$ cat config.mk
export PLATFORM = asap7
export DESIGN_NAME = alu_issue_stage
export DESIGN_NICKNAME = d
export VERILOG_FILES = /design/src/rtl/alu_issue_stage.sv
export SDC_FILE = /design/constraint.sdc
export NUM_CORES = 1
export LEC_CHECK = 0
export BUFFER_PORTS_ARGS = -buffer_cell BUFx2_ASAP7_75t_R
export CAP_MARGIN = 20
export CORE_ASPECT_RATIO = 0.8
export CORE_MARGIN = 1
export CORE_UTILIZATION = 39
export CORNER = TC
export CTS_CLUSTER_DIAMETER = 8
export CTS_CLUSTER_SIZE = 16
export DETAILED_ROUTE_END_ITERATION = 10
export MAX_ROUTING_LAYER = M5
export PLACE_DENSITY_LB_ADDON = 0.12
export SYNTH_ARGS = -nofsm -noshare
export SYNTH_HDL_FRONTEND = slang
export SYNTH_SLANG_ARGS = --single-unit
$ cat constraint.sdc
# times in ps, capacitances in fF
create_clock -name clk -period 460 [get_ports clk]
set_input_delay 23 -clock clk [delete_from_list [all_inputs] [get_ports clk]]
set_output_delay 23 -clock clk [all_outputs]
set_load 1 [all_outputs]
$ cat src/rtl/alu_issue_stage.sv
// ID/EX issue register: decodes a MIPS instruction into the ALU control word
// and operand pair, and presents it to the EX-stage ALU behind a valid/ready
// handshake with stall and flush.
module alu_issue_stage #(
  parameter int         DW           = 32,
  parameter logic [4:0] ILLEGAL_CTRL = 5'b11111
) (
  input  logic          clk,
  input  logic          reset,
  input  logic          in_valid,
  output logic          in_ready,
  input  logic [31:0]   instr,
  input  logic [DW-1:0] rs_data,
  input  logic [DW-1:0] rt_data,
  input  logic          flush,
  output logic          out_valid,
  input  logic          out_ready,
  output logic [4:0]    alu_ctrl,
  output logic          alu_sign,
  output logic [DW-1:0] alu_in1,
  output logic [DW-1:0] alu_in2,
  output logic          illegal,
  output logic          illegal_sticky
);

  localparam logic [4:0] C_ADD = 5'd0, C_SUB = 5'd1, C_AND = 5'd2, C_OR  = 5'd3,
                         C_XOR = 5'd4, C_NOR = 5'd5, C_SLL = 5'd6, C_SRL = 5'd7,
                         C_SRA = 5'd8, C_SLT = 5'd9;

  logic [5:0]    op, funct;
  logic [DW-1:0] imm_se, imm_ze, shamt_ext, rs_shamt;

  logic [4:0]    dec_ctrl;
  logic          dec_sign;
  logic [DW-1:0] dec_in1, dec_in2;
  logic          dec_ill;

  logic          valid_q, valid_d;
  logic [4:0]    ctrl_q, ctrl_d;
  logic          sign_q, sign_d;
  logic [DW-1:0] in1_q, in1_d;
  logic [DW-1:0] in2_q, in2_d;
  logic          ill_q, ill_d;
  logic          sticky_q, sticky_d;
  logic          xfer;

  assign op        = instr[31:26];
  assign funct     = instr[5:0];
  assign imm_se    = {{(DW-16){instr[15]}}, instr[15:0]};
  assign imm_ze    = {{(DW-16){1'b0}}, instr[15:0]};
  assign shamt_ext = {{(DW-5){1'b0}}, instr[10:6]};
  assign rs_shamt  = {{(DW-5){1'b0}}, rs_data[4:0]};

  // Decode the ID-slot instruction into ALU control, sign and operands.
  always_comb begin
    dec_ctrl = ILLEGAL_CTRL;
    dec_sign = 1'b0;
    dec_in1  = '0;
    dec_in2  = '0;
    dec_ill  = 1'b1;
    if (op == 6'h00) begin
      dec_ill = 1'b0;
      dec_in1 = rs_data;
      dec_in2 = rt_data;
      case (funct)
        6'h20: begin dec_ctrl = C_ADD; dec_sign = 1'b1; end
        6'h21: dec_ctrl = C_ADD;
        6'h22: begin dec_ctrl = C_SUB; dec_sign = 1'b1; end
        6'h23: dec_ctrl = C_SUB;
        6'h24: dec_ctrl = C_AND;
        6'h25: dec_ctrl = C_OR;
        6'h26: dec_ctrl = C_XOR;
        6'h27: dec_ctrl = C_NOR;
        6'h2a: begin dec_ctrl = C_SLT; dec_sign = 1'b1; end
        6'h2b: dec_ctrl = C_SLT;
        6'h00: begin dec_ctrl = C_SLL; dec_in1 = shamt_ext; end
        6'h02: begin dec_ctrl = C_SRL; dec_in1 = shamt_ext; end
        6'h03: begin dec_ctrl = C_SRA; dec_in1 = shamt_ext; end
        6'h04: begin dec_ctrl = C_SLL; dec_in1 = rs_shamt; end
        6'h06: begin dec_ctrl = C_SRL; dec_in1 = rs_shamt; end
        6'h07: begin dec_ctrl = C_SRA; dec_in1 = rs_shamt; end
        6'h08: begin dec_ctrl = C_ADD; dec_in2 = '0; end
        default: begin
          dec_ill = 1'b1;
          dec_in1 = '0;
          dec_in2 = '0;
        end
      endcase
    end else begin
      dec_ill = 1'b0;
      dec_in1 = rs_data;
      dec_in2 = imm_se;
      case (op)
        6'h08: begin dec_ctrl = C_ADD; dec_sign = 1'b1; end
        6'h09: dec_ctrl = C_ADD;
        6'h0c: begin dec_ctrl = C_AND; dec_in2 = imm_ze; end
        6'h0d: begin dec_ctrl = C_OR;  dec_in2 = imm_ze; end
        6'h0e: begin dec_ctrl = C_XOR; dec_in2 = imm_ze; end
        6'h0a: begin dec_ctrl = C_SLT; dec_sign = 1'b1; end
        6'h0b: dec_ctrl = C_SLT;
        // lui is issued as a left shift of the zero-extended immediate by 16
        6'h0f: begin dec_ctrl = C_SLL; dec_in1 = DW'(16); dec_in2 = imm_ze; end
        6'h23, 6'h2b: dec_ctrl = C_ADD;
        6'h04, 6'h05: begin dec_ctrl = C_SUB; dec_in2 = rt_data; end
        default: begin
          dec_ill = 1'b1;
          dec_in1 = '0;
          dec_in2 = '0;
        end
      endcase
    end
  end

  // The stage accepts whenever its register is empty or being drained; it is
  // also open while reset is held since the register is being cleared anyway.
  assign in_ready = reset || !valid_q || out_ready;
  assign xfer     = in_valid && in_ready;

  // Next-state for the issue register: flush beats transfer beats drain.
  always_comb begin
    valid_d  = valid_q;
    ctrl_d   = ctrl_q;
    sign_d   = sign_q;
    in1_d    = in1_q;
    in2_d    = in2_q;
    ill_d    = ill_q;
    sticky_d = sticky_q;
    if (flush) begin
      valid_d = 1'b0;
      ill_d   = 1'b0;
    end else if (xfer) begin
      valid_d  = 1'b1;
      ctrl_d   = dec_ctrl;
      sign_d   = dec_sign;
      in1_d    = dec_in1;
      in2_d    = dec_in2;
      ill_d    = dec_ill;
      sticky_d = sticky_q | dec_ill;
    end else if (out_ready) begin
      valid_d = 1'b0;
    end
  end

  // Issue register with synchronous reset.
  always_ff @(posedge clk) begin
    if (reset) begin
      valid_q  <= 1'b0;
      ctrl_q   <= '0;
      sign_q   <= 1'b0;
      in1_q    <= '0;
      in2_q    <= '0;
      ill_q    <= 1'b0;
      sticky_q <= 1'b0;
    end else begin
      valid_q  <= valid_d;
      ctrl_q   <= ctrl_d;
      sign_q   <= sign_d;
      in1_q    <= in1_d;
      in2_q    <= in2_d;
      ill_q    <= ill_d;
      sticky_q <= sticky_d;
    end
  end

  assign out_valid      = valid_q;
  assign alu_ctrl       = ctrl_q;
  assign alu_sign       = sign_q;
  assign alu_in1        = in1_q;
  assign alu_in2        = in2_q;
  assign illegal        = ill_q;
  assign illegal_sticky = sticky_q;

endmodule

Word level (Yosys, flattened, before mapping) --
Index checks and enable logic that the tools add are counted.
Operators by class: equality and inequality tests 28, mux-type cells 17, bitwise operators 2, reduce and logical (&&, ||, !) cells 29
Operators with widths (number):
- $pmux 32 s3 | 2
- $mux 32 | 3
- $eq 6x6->1 const B | 12
- $pmux 32 s2 | 1
- $eq 6x4->1 const B | 9
- $pmux 5 s10 | 1
- $pmux 5 s7 | 1
- $eq 6x3->1 const B | 5
- $reduce_or 11->1 | 2
- $reduce_or 2->1 | 9
- $reduce_or 17->1 | 1
- $reduce_or 16->1 | 1
- $eq 6x2->1 const B | 2
- $logic_not 6->1 | 2
- $reduce_or 12->1 | 1
- $reduce_or 3->1 | 4
- $mux 1 | 8
- $reduce_or 4->1 | 2
- $reduce_or 6->1 | 1
- $mux 5 | 1
- $logic_or 1x1->1 | 2
- $reduce_and 2->1 | 1
- $reduce_bool 2->1 | 1
- $logic_and 1x1->1 | 1
- other kinds (3) | 3
Word-level totals: register bits 73, bits of input ports 101, output and inout port bits 74, logic and storage cells 83

Depth between registers and ports, before layout --
Gate-level depths: netlist of run 1.
word-level depth 5, depth in mapped cells 8, depth with buffers taken out 5

Worst setup path before layout of run 1 --
Ideal clock, no wire load.
path type register to register, start reg valid_q (netlist: out_valid), end reg in1_q[22] (netlist: alu_in1[22]), setup time 20.3 ps, arrival time 227.7 ps, required time 439.7 ps, path slack 212.0 ps, cell stages (with the launch flop) 7, buffers on the path 2, clock period less this slack 248.0 ps, cells stage by stage DFFHQNx1 -> OR3x1 -> BUFx6f -> NAND3x2 -> AND2x2 -> BUFx2 -> AO32x2
On the way: cells in the longest elaborated chain, start to end 5
RTL lines:
- from (decl) | RTL line 38 | logic valid_q, valid_d;
- from (signal assigned) | RTL line 155 | valid_q <= valid_d;
- $logic_not 1->1 | RTL line 116 | assign in_ready = reset || !valid_q || out_ready;
- $logic_or 1x1->1 (2 in series) | RTL line 116
- via in_ready | RTL line 11 | output logic in_ready,
- $logic_and 1x1->1 | RTL line 117 | assign xfer = in_valid && in_ready;
- $reduce_and 2->1 (no line)
- to (signal assigned) | RTL line 158 | in1_q <= in1_d;
- to (decl) | RTL line 41 | logic [DW-1:0] in1_q, in1_d;
The timed path passes the listed nets, and every way through them passes these cells. A chain may end at the register's enable or synchronous reset.

Worst setup path in the final report of run 1 --
start reg valid_q (netlist: out_valid), end reg in1_q[14] (netlist: alu_in1[14])
On the way: cells in the longest elaborated chain, start to end 5
RTL lines (RTL line):
- $logic_not 1->1 | 116
- $logic_or 1x1->1 (2 in series) | 116
- $logic_and 1x1->1 | 117
- $reduce_and 2->1 (no line)
No other way between the ends.

==> results.json, run 1 <==
{
  "status": "completed",
  "synthCells": 439,
  "htree_levels": 3,
  "p_per_area_nw_per_um2": 5491,
  "cp_max_fo": 28,
  "nets": 790,
  "grt_pass1_wl_mm": 2.378,
  "synth_nets": 540,
  "clk_latency_ps": 64,
  "peakVddDrop_uv": 1886,
  "finalClockSkew_ps": 3.854,
  "min_path_type": "input pin to register",
  "power_leakage_nw": 69.24,
  "postLayoutCellArea_um2": 75.01,
  "grt_pass1_vias": 4984,
  "p_sw_mw": 0.1153,
  "layout_commonest_cell": "BUFx2",
  "dpl-instance-area_um2": 65.67,
  "final_util_pct": 55.72,
  "max_slew_margin_pct": 27.71,
  "cts_root_buffer": "BUFx4",
  "cts_tree": "built",
  "power_frac_seq_pct": 48.5,
  "path_cells": "OR3x1 -> NAND3x2 -> AND2x2 -> AO32x2",
  "die_h_um": 12.56,
  "vias": 5238,
  "grtUsageTotal_pct": 12.52,
  "clockBufferDepth": 2,
  "hold_viol_final": 0,
  "route.m3.wl_um": 704,
  "num_rows": 38,
  "cp.arrival_ps": 366,
  "wl_mm": 1.512,
  "drv_cap": 0,
  "finalPower_mw": 0.4119,
  "via_per_inst": 6.803,
  "critPathLaunchType": "register",
  "drtIter0Drc": 132,
  "seq_area_frac_synth_pct": 39.16,
  "slowest_stage": "AND2x2",
  "setup_viol_count_final": 0,
  "path_class": "register to register",
  "p_sw_share_pct": 28.00,
  "final_cell_mix": "BUFx2 (272), INVx1 (89), DFFHQNx1 (73), OA21x2 (69), AO32x1 (27)",
  "overflow": 0,
  "antenna_cells": 0,
  "combPwrFrac_pct": 22.9,
  "maxSlewViolCount": 0,
  "slowest_delay_ps": 72,
  "post_cts_resized": 0,
  "ant_nets": 0,
  "multiInputGateArea_um2": 25.88,
  "clock_sinks": 73,
  "instances_no_fill": 770,
  "worst_slew_pin_slew_ps": 231.3,
  "p_int_mw": 0.2965,
  "fill_cells": 775,
  "yosysWarnings": 1,
  "io_buffers": 164,
  "syn_to_final_growth_pct": 38.01,
  "cts_setup_buffers": 0,
  "regArea_um2": 21.29,
  "drt-m2-wl_um": 585,
  "place.detailed.instances": 647,
  "ys_types": 35,
  "cts_made_buffers": 9,
  "grt_start_max_net_pins": 36,
  "drive_above_1_share_pct": 58.50,
  "end_kind": "register",
  "cts_hold_buf": 101,
  "dr_wl_m4_um": 129,
  "die_area_um2": 190.9,
  "firstDrtPassIters": 4,
  "gp_congestion": 0.6157,
  "drcViolationCount": 0,
  "dp_hpwl_mm": 1.053,
  "clkPwrFrac_pct": 28.6,
  "clk_pin_slew_ps": 24,
  "ys_seq_elements": 73,
  "avgSynthCellArea_um2": 0.1238,
  "tns_ps": 0,
  "min_period_over_period_pct": 68.32,
  "io_pins": 175,
  "fmax_mhz": 3182,
  "required_ps": 512,
  "rsz0062_at_grt": "no",
  "fp.dieW_um": 15.20,
  "wl_per_cell_um": 1.964,
  "fin_crit_ps": 314.3,
  "fp.coreArea_um2": 134.6,
  "start_util_pct": 40.37,
  "netlist_area_um2": 54.35
}
==> final timing paths <==
path / startpoint / end / slack (ps) / depth (start not counted)
setup / recovery: out_valid / alu_in1[14] / 146 / 4
hold / removal: instr[4] / alu_ctrl[0] / 3 / 3
setup reg to reg: out_valid / alu_in1[14] / 146 / 4
hold reg to reg: alu_sign / alu_sign / 60 / 1
==> kinds of logic after synthesis <==
group	synth area share (%)
fa+ha+maj	0.2414
compound gates	34.17
flops	39.16
simple gates	13.20
buf+inv	13.22
==> power groups by stage <==
stage	Sequential (mW)	Combinational (mW)	Clock (mW)
after CTS	0.200	0.0933	0.120
after detailed placement	0.208	0.0791	0
after global routing	0.200	0.0990	0.126
after floorplan	0.207	0.0541	0
after global placement	0.208	0.0787	0
final	0.200	0.0943	0.118
==> cell type report <==
cell class,instances,share of cell area [%]
clock buffers,12,1.633
clock inverters,4,0.4276
inverters,92,5.423
multi-input cells,239,34.50
flip-flops and latches,73,28.38
well taps,76,2.954
repair buffers,274,26.69
==> cell usage after synthesis <==
cell	instances	share of area, %
BUFx3	4	0.64
OA211x2	3	0.64
OAI21x1	4	0.86
NOR3x1	2	0.59
OA31x2	1	0.40
AO32x2	20	4.8
AO211x2	1	0.43
AO21x1	17	2.7
OR2x2	4	0.64
INVx2	3	0.32
OAI22x1	1	0.27
OR4x1	6	1.1
OA21x2	69	13
AOI22x1	2	0.54
AO32x1	27	5.8
AND2x4	1	0.27
NAND3x2	1	0.54
MAJx2	1	0.24
AND4x1	6	1.1
NOR2x1	5	0.80
INVx1	89	7.2
AOI21x1	4	0.86
AND2x2	6	0.97
DFFHQNx1	73	39
AND5x1	1	0.21
AO22x1	4	0.97
BUFx2	24	3.2
OA33x2	4	1.1
OR3x1	13	2.1
AO222x2	2	0.64
NAND2x1	5	0.80
AOI211x1	2	0.64
AND3x1	25	4.0
AO221x1	2	0.54
BUFx6f	7	1.9
==> registers in the layout, indices dropped and copies added, names as in the netlist <==
name / count
illegal: 1
alu_in2: 32
illegal_sticky: 1
alu_in1: 32
alu_ctrl: 5
out_valid: 1
alu_sign: 1
==> worst max-delay path: cells and delay by family, from the launching register on <==
family,cells,cell delay [ps]
AND/OR/NAND/NOR,3,187
flip-flops,1,61
AO/OA/AOI/OAI,1,48
==> stage by stage <==
| stage | worst slack (ps) | hold WS [ps] |
|---|---|---|
| after global placement | 135.8 | 48.73 |
| after CTS | 147.2 | 0.1245 |
| final | 145.7 | 3.256 |
| after global routing | 134.5 | 0.4141 |
| after detailed placement | 136.0 | 49.69 |
| after floorplan | 212.0 | 30.60 |
==> routing by layer <==
layer	GRT usage, %	share of wire [%]	vias up
M1	-	-	2054
M2	21.34	39	2706
M3	18.35	47	355
M4	3.405	8.5	123
M5	4.176	6.2	0
M6	-	0	0
M7	-	0	-
(Power assumes the default switching activity.)
==> run 2: changes to the inputs <==
clock period = 305 ps   (was 460 ps; I/O delays follow)
==> run 2 against run 1 <==
Sequential share of layout area is 0.74 points lower. Maximum frequency rose by 7.1%. Wire length grew 0.33%. Die area unchanged. Worst hold slack better by 1.5 ps. Global-route usage fell by 0.050 points. Non-clock buffer count rose by 25. Clock skew is 1.2 ps lower. Sequential power up 50%. Flip-flop and latch count unchanged. Largest power group unchanged. Critical path depth up 3.
==> results.json, run 2 (synthesized netlist as in run 1, its figures left out) <==
{
  "fp.coreArea_um2": 134.6,
  "required_ps": 357,
  "path_class": "register to register",
  "dp_hpwl_mm": 1.073,
  "power_leakage_nw": 71.71,
  "drtIter0Drc": 159,
  "cts_made_buffers": 9,
  "clk_latency_ps": 62,
  "io_pins": 175,
  "syn_to_final_growth_pct": 41.71,
  "setup_viol_count_final": 0,
  "drv_cap": 0,
  "end_kind": "register",
  "num_rows": 38,
  "layout_commonest_cell": "BUFx2",
  "final_cell_mix": "BUFx2 (288), INVx1 (89), DFFHQNx1 (73), OA21x2 (69), AO32x1 (27)",
  "routed.top_layer": "M5",
  "critPathTopFamily": "simple AND/OR/NAND/NOR gates",
  "grt_pass1_vias": 5009,
  "cp_common_cell": "BUFx2",
  "vias": 5373,
  "dr_wl_m4_um": 140,
  "grt_pass1_wl_mm": 2.397,
  "die_h_um": 12.56,
  "route.m3.wl_um": 721,
  "htree_levels": 3,
  "start_util_pct": 40.37,
  "clk_pin_slew_ps": 23,
  "tns_ps": 0,
  "antenna_cells": 0,
  "slowest_stage": "DFFHQNx1",
  "drt-m2-wl_um": 561,
  "final_util_pct": 57.21,
  "cp_num_buf_inv": 3,
  "p_per_area_nw_per_um2": 8181,
  "status": "completed",
  "min_period_over_period_pct": 96.25,
  "nets": 815,
  "grtUsageTotal_pct": 12.47,
  "finalClockSkew_ps": 2.691,
  "overflow": 0,
  "die_area_um2": 190.9,
  "cp_max_fo": 25,
  "finalPower_mw": 0.6302,
  "worst_slew_pin_slew_ps": 109.8,
  "fin_crit_ps": 293.6,
  "slowest_delay_ps": 61,
  "path_cells": "OR3x1 -> AND3x1 -> BUFx6f -> OA33x2 -> BUFx2 -> OAI21x1 -> BUFx2",
  "drcViolationCount": 0,
  "cts_root_buffer": "BUFx4",
  "via_per_inst": 6.767,
  "cts_tree": "built",
  "gp_congestion": 0.6208,
  "hold_viol_final": 0,
  "clock_sinks": 73,
  "firstDrtPassIters": 4,
  "drive_above_1_share_pct": 59.89,
  "fp.dieW_um": 15.20,
  "rsz0062_at_grt": "no",
  "min_path_type": "input pin to register",
  "clockBufferDepth": 2,
  "max_slew_margin_pct": 65.69,
  "critPathLaunchType": "register",
  "io_buffers": 164,
  "wl_mm": 1.517,
  "fmax_mhz": 3407,
  "grt_start_max_net_pins": 33,
  "maxSlewViolCount": 0,
  "ant_nets": 0,
  "wl_per_cell_um": 1.911,
  "cp.arrival_ps": 346,
  "peakVddDrop_uv": 3097
}
==> run 2: cell count changes in the layout (fill, tap and decap cells not counted), sizes merged <==
cell | previous run | this run
BUF | 286 | 310
==> run 2: per-stage QoR <==
stage,instance area [um^2],setup slack [ps],cells,hold slack (ps)
after global placement,66.43,31.18,655,42.27
final,77.03,11.45,794,4.707
after global routing,77.03,5.774,794,0.001617
after detailed placement,66.43,26.84,655,41.87
after CTS,76.15,14.55,782,0.05587
after floorplan,54.35,56.97,439,22.85
==> run 2: power breakdown <==
part           internal, mW  switching (mW)  total (mW)  leakage (nW)
registers             0.297         0.00377       0.301          16.2
logic                0.0804          0.0680       0.148          53.6
clock network        0.0787           0.102       0.181          1.88
==> run 2: final cells by class <==
| cell class | instances | area (um^2) |
|---|---|---|
| multi-input combinational | 239 | 25.88 |
| clock inverter | 4 | 0.3208 |
| sequential | 73 | 21.29 |
| fill | 755 | 57.61 |
| clock buffer | 11 | 1.239 |
| tap | 76 | 2.216 |
| timing repair buffer | 299 | 22.02 |
| inverter | 92 | 4.068 |
==> run 2: repair_timing <==
| item | CTS | global route |
|---|---|---|
| setup buffers | 0 | 0 |
| gates resized for setup | 0 | 0 |
| hold endpoints to repair | 69 | 12 |
| hold buffers | 112 | 12 |
==> run 2: worst reg2reg max path: stages (launching register included) <==
cell      delay (ps)
DFFHQNx1          61
OR3x1             49
AND3x1            39
BUFx6f            34
OA33x2            50
BUFx2             21
OAI21x1            7
BUFx2             21
==> run 2: worst paths after layout <==
path / startpoint / slack (ps) / endpoint / cells after the start
max: out_valid / 11 / alu_in1[2] / 7
min: rt_data[30] / 5 / alu_in2[30] / 4
max reg2reg: out_valid / 11 / alu_in1[2] / 7
min reg2reg: alu_sign / 59 / alu_sign / 1
==> run 2: layer usage <==
layer	up-vias	GRT usage (%)
M5	0	4.028
M6	0	-
M3	368	18.59
M4	126	3.425
M2	2776	20.96
M7	-	-
M1	2103	-
==> run 3: changes to the inputs <==
CORE_MARGIN = not set   (was 1)
CTS_BUF_LIST = BUFx8_ASAP7_75t_R   (was not set)
PLACE_DENSITY = 0.66   (was not set)
PLACE_DENSITY_LB_ADDON = not set   (was 0.12)
==> run 3 against run 2 <==
Via count decreased by 6.3%. Clock power increased by 28%. Non-clock buffer count decreased by 68. Register-to-register slack improved by 12 ps. Sequential share of layout area increased by 1.6 points. Worst hold slack got worse by 2.4 ps. Setup slack improved by 12 ps. Combinational power decreased by 9%.
==> results.json, run 3 (synthesized netlist as in run 1, its figures left out) <==
{
  "vias": 5037,
  "grt_start_max_net_pins": 33,
  "fmax_mhz": 3549,
  "drive_above_1_share_pct": 55.91,
  "p_per_area_nw_per_um2": 9198,
  "fin_crit_ps": 281.8,
  "power_leakage_nw": 67.95,
  "end_kind": "register",
  "min_period_over_period_pct": 92.39,
  "dr_wl_m4_um": 139,
  "route.m3.wl_um": 679,
  "min_path_type": "input pin to register",
  "worst_slew_pin_slew_ps": 112.6,
  "final_cell_mix": "BUFx2 (219), INVx1 (89), DFFHQNx1 (73), OA21x2 (69), AO32x1 (27)",
  "die_area_um2": 190.9,
  "cts_made_buffers": 9,
  "finalClockSkew_ps": 2.695,
  "clockBufferDepth": 2,
  "nets": 747,
  "wl_mm": 1.488,
  "hold_viol_final": 0,
  "slowest_delay_ps": 62,
  "drcViolationCount": 0,
  "slowest_stage": "AND2x2",
  "overflow": 0,
  "fp.dieW_um": 15.20,
  "peakVddDrop_uv": 3337,
  "hold_start": "instr[12]",
  "layout_commonest_cell": "BUFx2",
  "clk_pin_slew_ps": 16,
  "instances_no_fill": 727,
  "io_buffers": 164,
  "fp.coreArea_um2": 134.6,
  "finalPower_mw": 0.6696,
  "max_slew_margin_pct": 64.81,
  "cp.arrival_ps": 324,
  "start_util_pct": 40.37,
  "critPathLaunchType": "register",
  "cp_num_buf_inv": 0,
  "die_h_um": 12.56,
  "required_ps": 347,
  "status": "completed",
  "maxSlewViolCount": 0,
  "path_class": "register to register",
  "wl_per_cell_um": 2.047,
  "ant_nets": 0,
  "htree_levels": 3,
  "syn_to_final_growth_pct": 33.93,
  "via_per_inst": 6.928,
  "rsz0062_at_grt": "no",
  "cts_tree": "built",
  "num_rows": 38,
  "tns_ps": 0,
  "fill_cells": 720,
  "path_cells": "OR3x1 -> NAND3x2 -> AND2x2 -> AO32x2",
  "firstDrtPassIters": 4,
  "grt_pass1_vias": 4917,
  "grt_pass1_wl_mm": 2.349,
  "cts_root_buffer": "BUFx8",
  "drtIter0Drc": 217,
  "grtUsageTotal_pct": 12.32,
  "place.detailed.instances": 656,
  "cp_max_fo": 28,
  "critPathTopFamily": "simple AND/OR/NAND/NOR gates",
  "r2r_start": "out_valid",
  "drv_cap": 0,
  "dp_hpwl_mm": 1.092,
  "clk_latency_ps": 54,
  "io_pins": 175,
  "clock_sinks": 73,
  "gp_congestion": 0.5877,
  "setup_viol_count_final": 0,
  "drt-m2-wl_um": 562,
  "worstSetupStartpoint": "out_valid",
  "antenna_cells": 0
}
-- run 3: cell count changes in the layout (fill, tap and decap cells not counted), sizes merged --
cell / before / now
BUF: 310 / 241
INV: 96 / 98
-- run 3: worst reg2reg max path, stage by stage, from the launching register on --
cell	delay, ps
DFFHQNx1	59
OR3x1	48
NAND3x2	43
AND2x2	62
AO32x2	57
-- run 3: timing repair --
action | in CTS | in global routing
hold buffers | 54 | 1
setup buffers | 0 | 0
gates resized for setup | 0 | 1
endpoints found under the hold margin | 46 | 1
endpoints found under the setup margin | 0 | 2
-- run 3: cell type report --
cell class	instances	area, um^2	area share, %
Multi-Input combinational cell	239	25.89	35.57
Clock buffer	10	1.750	2.403
Inverter	92	4.068	5.588
Clock inverter	6	0.5103	0.7010
Sequential cell	73	21.29	29.24
Tap cell	76	2.216	3.044
Timing Repair Buffer	231	17.07	23.45
-- run 3: routing by layer --
| metal | vias to the layer above | GRT usage, % | part of all wire [%] |
|---|---|---|---|
| M2 | 2550 | 21.03 | 38 |
| M4 | 127 | 2.886 | 9.3 |
| M5 | 0 | 4.600 | 7.1 |
| M3 | 392 | 17.99 | 46 |
| M1 | 1968 | - | - |
| M7 | - | - | 0 |
| M6 | 0 | - | 0 |
-- run 3: final timing paths --
path,slack [ps],endpoint,cells past startpoint
worst max-delay path,23,alu_in1[17],4
worst min-delay path,2,alu_in2[12],3
worst max register to register,23,alu_in1[17],4
worst min register to register,60,alu_sign,1
-- run 3: stage by stage --
step	instance area [um^2]	setup WS, ps	util [%]	hold WS, ps
after detailed placement	66.51	26.32	49.40	40.96
final	72.80	23.20	54.07	2.336
after global placement	66.51	28.28	49.40	41.38
after CTS	72.71	9.621	54.01	0.1492
after global routing	72.80	14.02	54.07	0.3201
after floorplan	54.35	56.97	-	22.85
-- run 3: power breakdown --
group	internal (mW)	switching, mW
Clock	0.120	0.112
Combinational	0.0696	0.0645
Sequential	0.300	0.00378
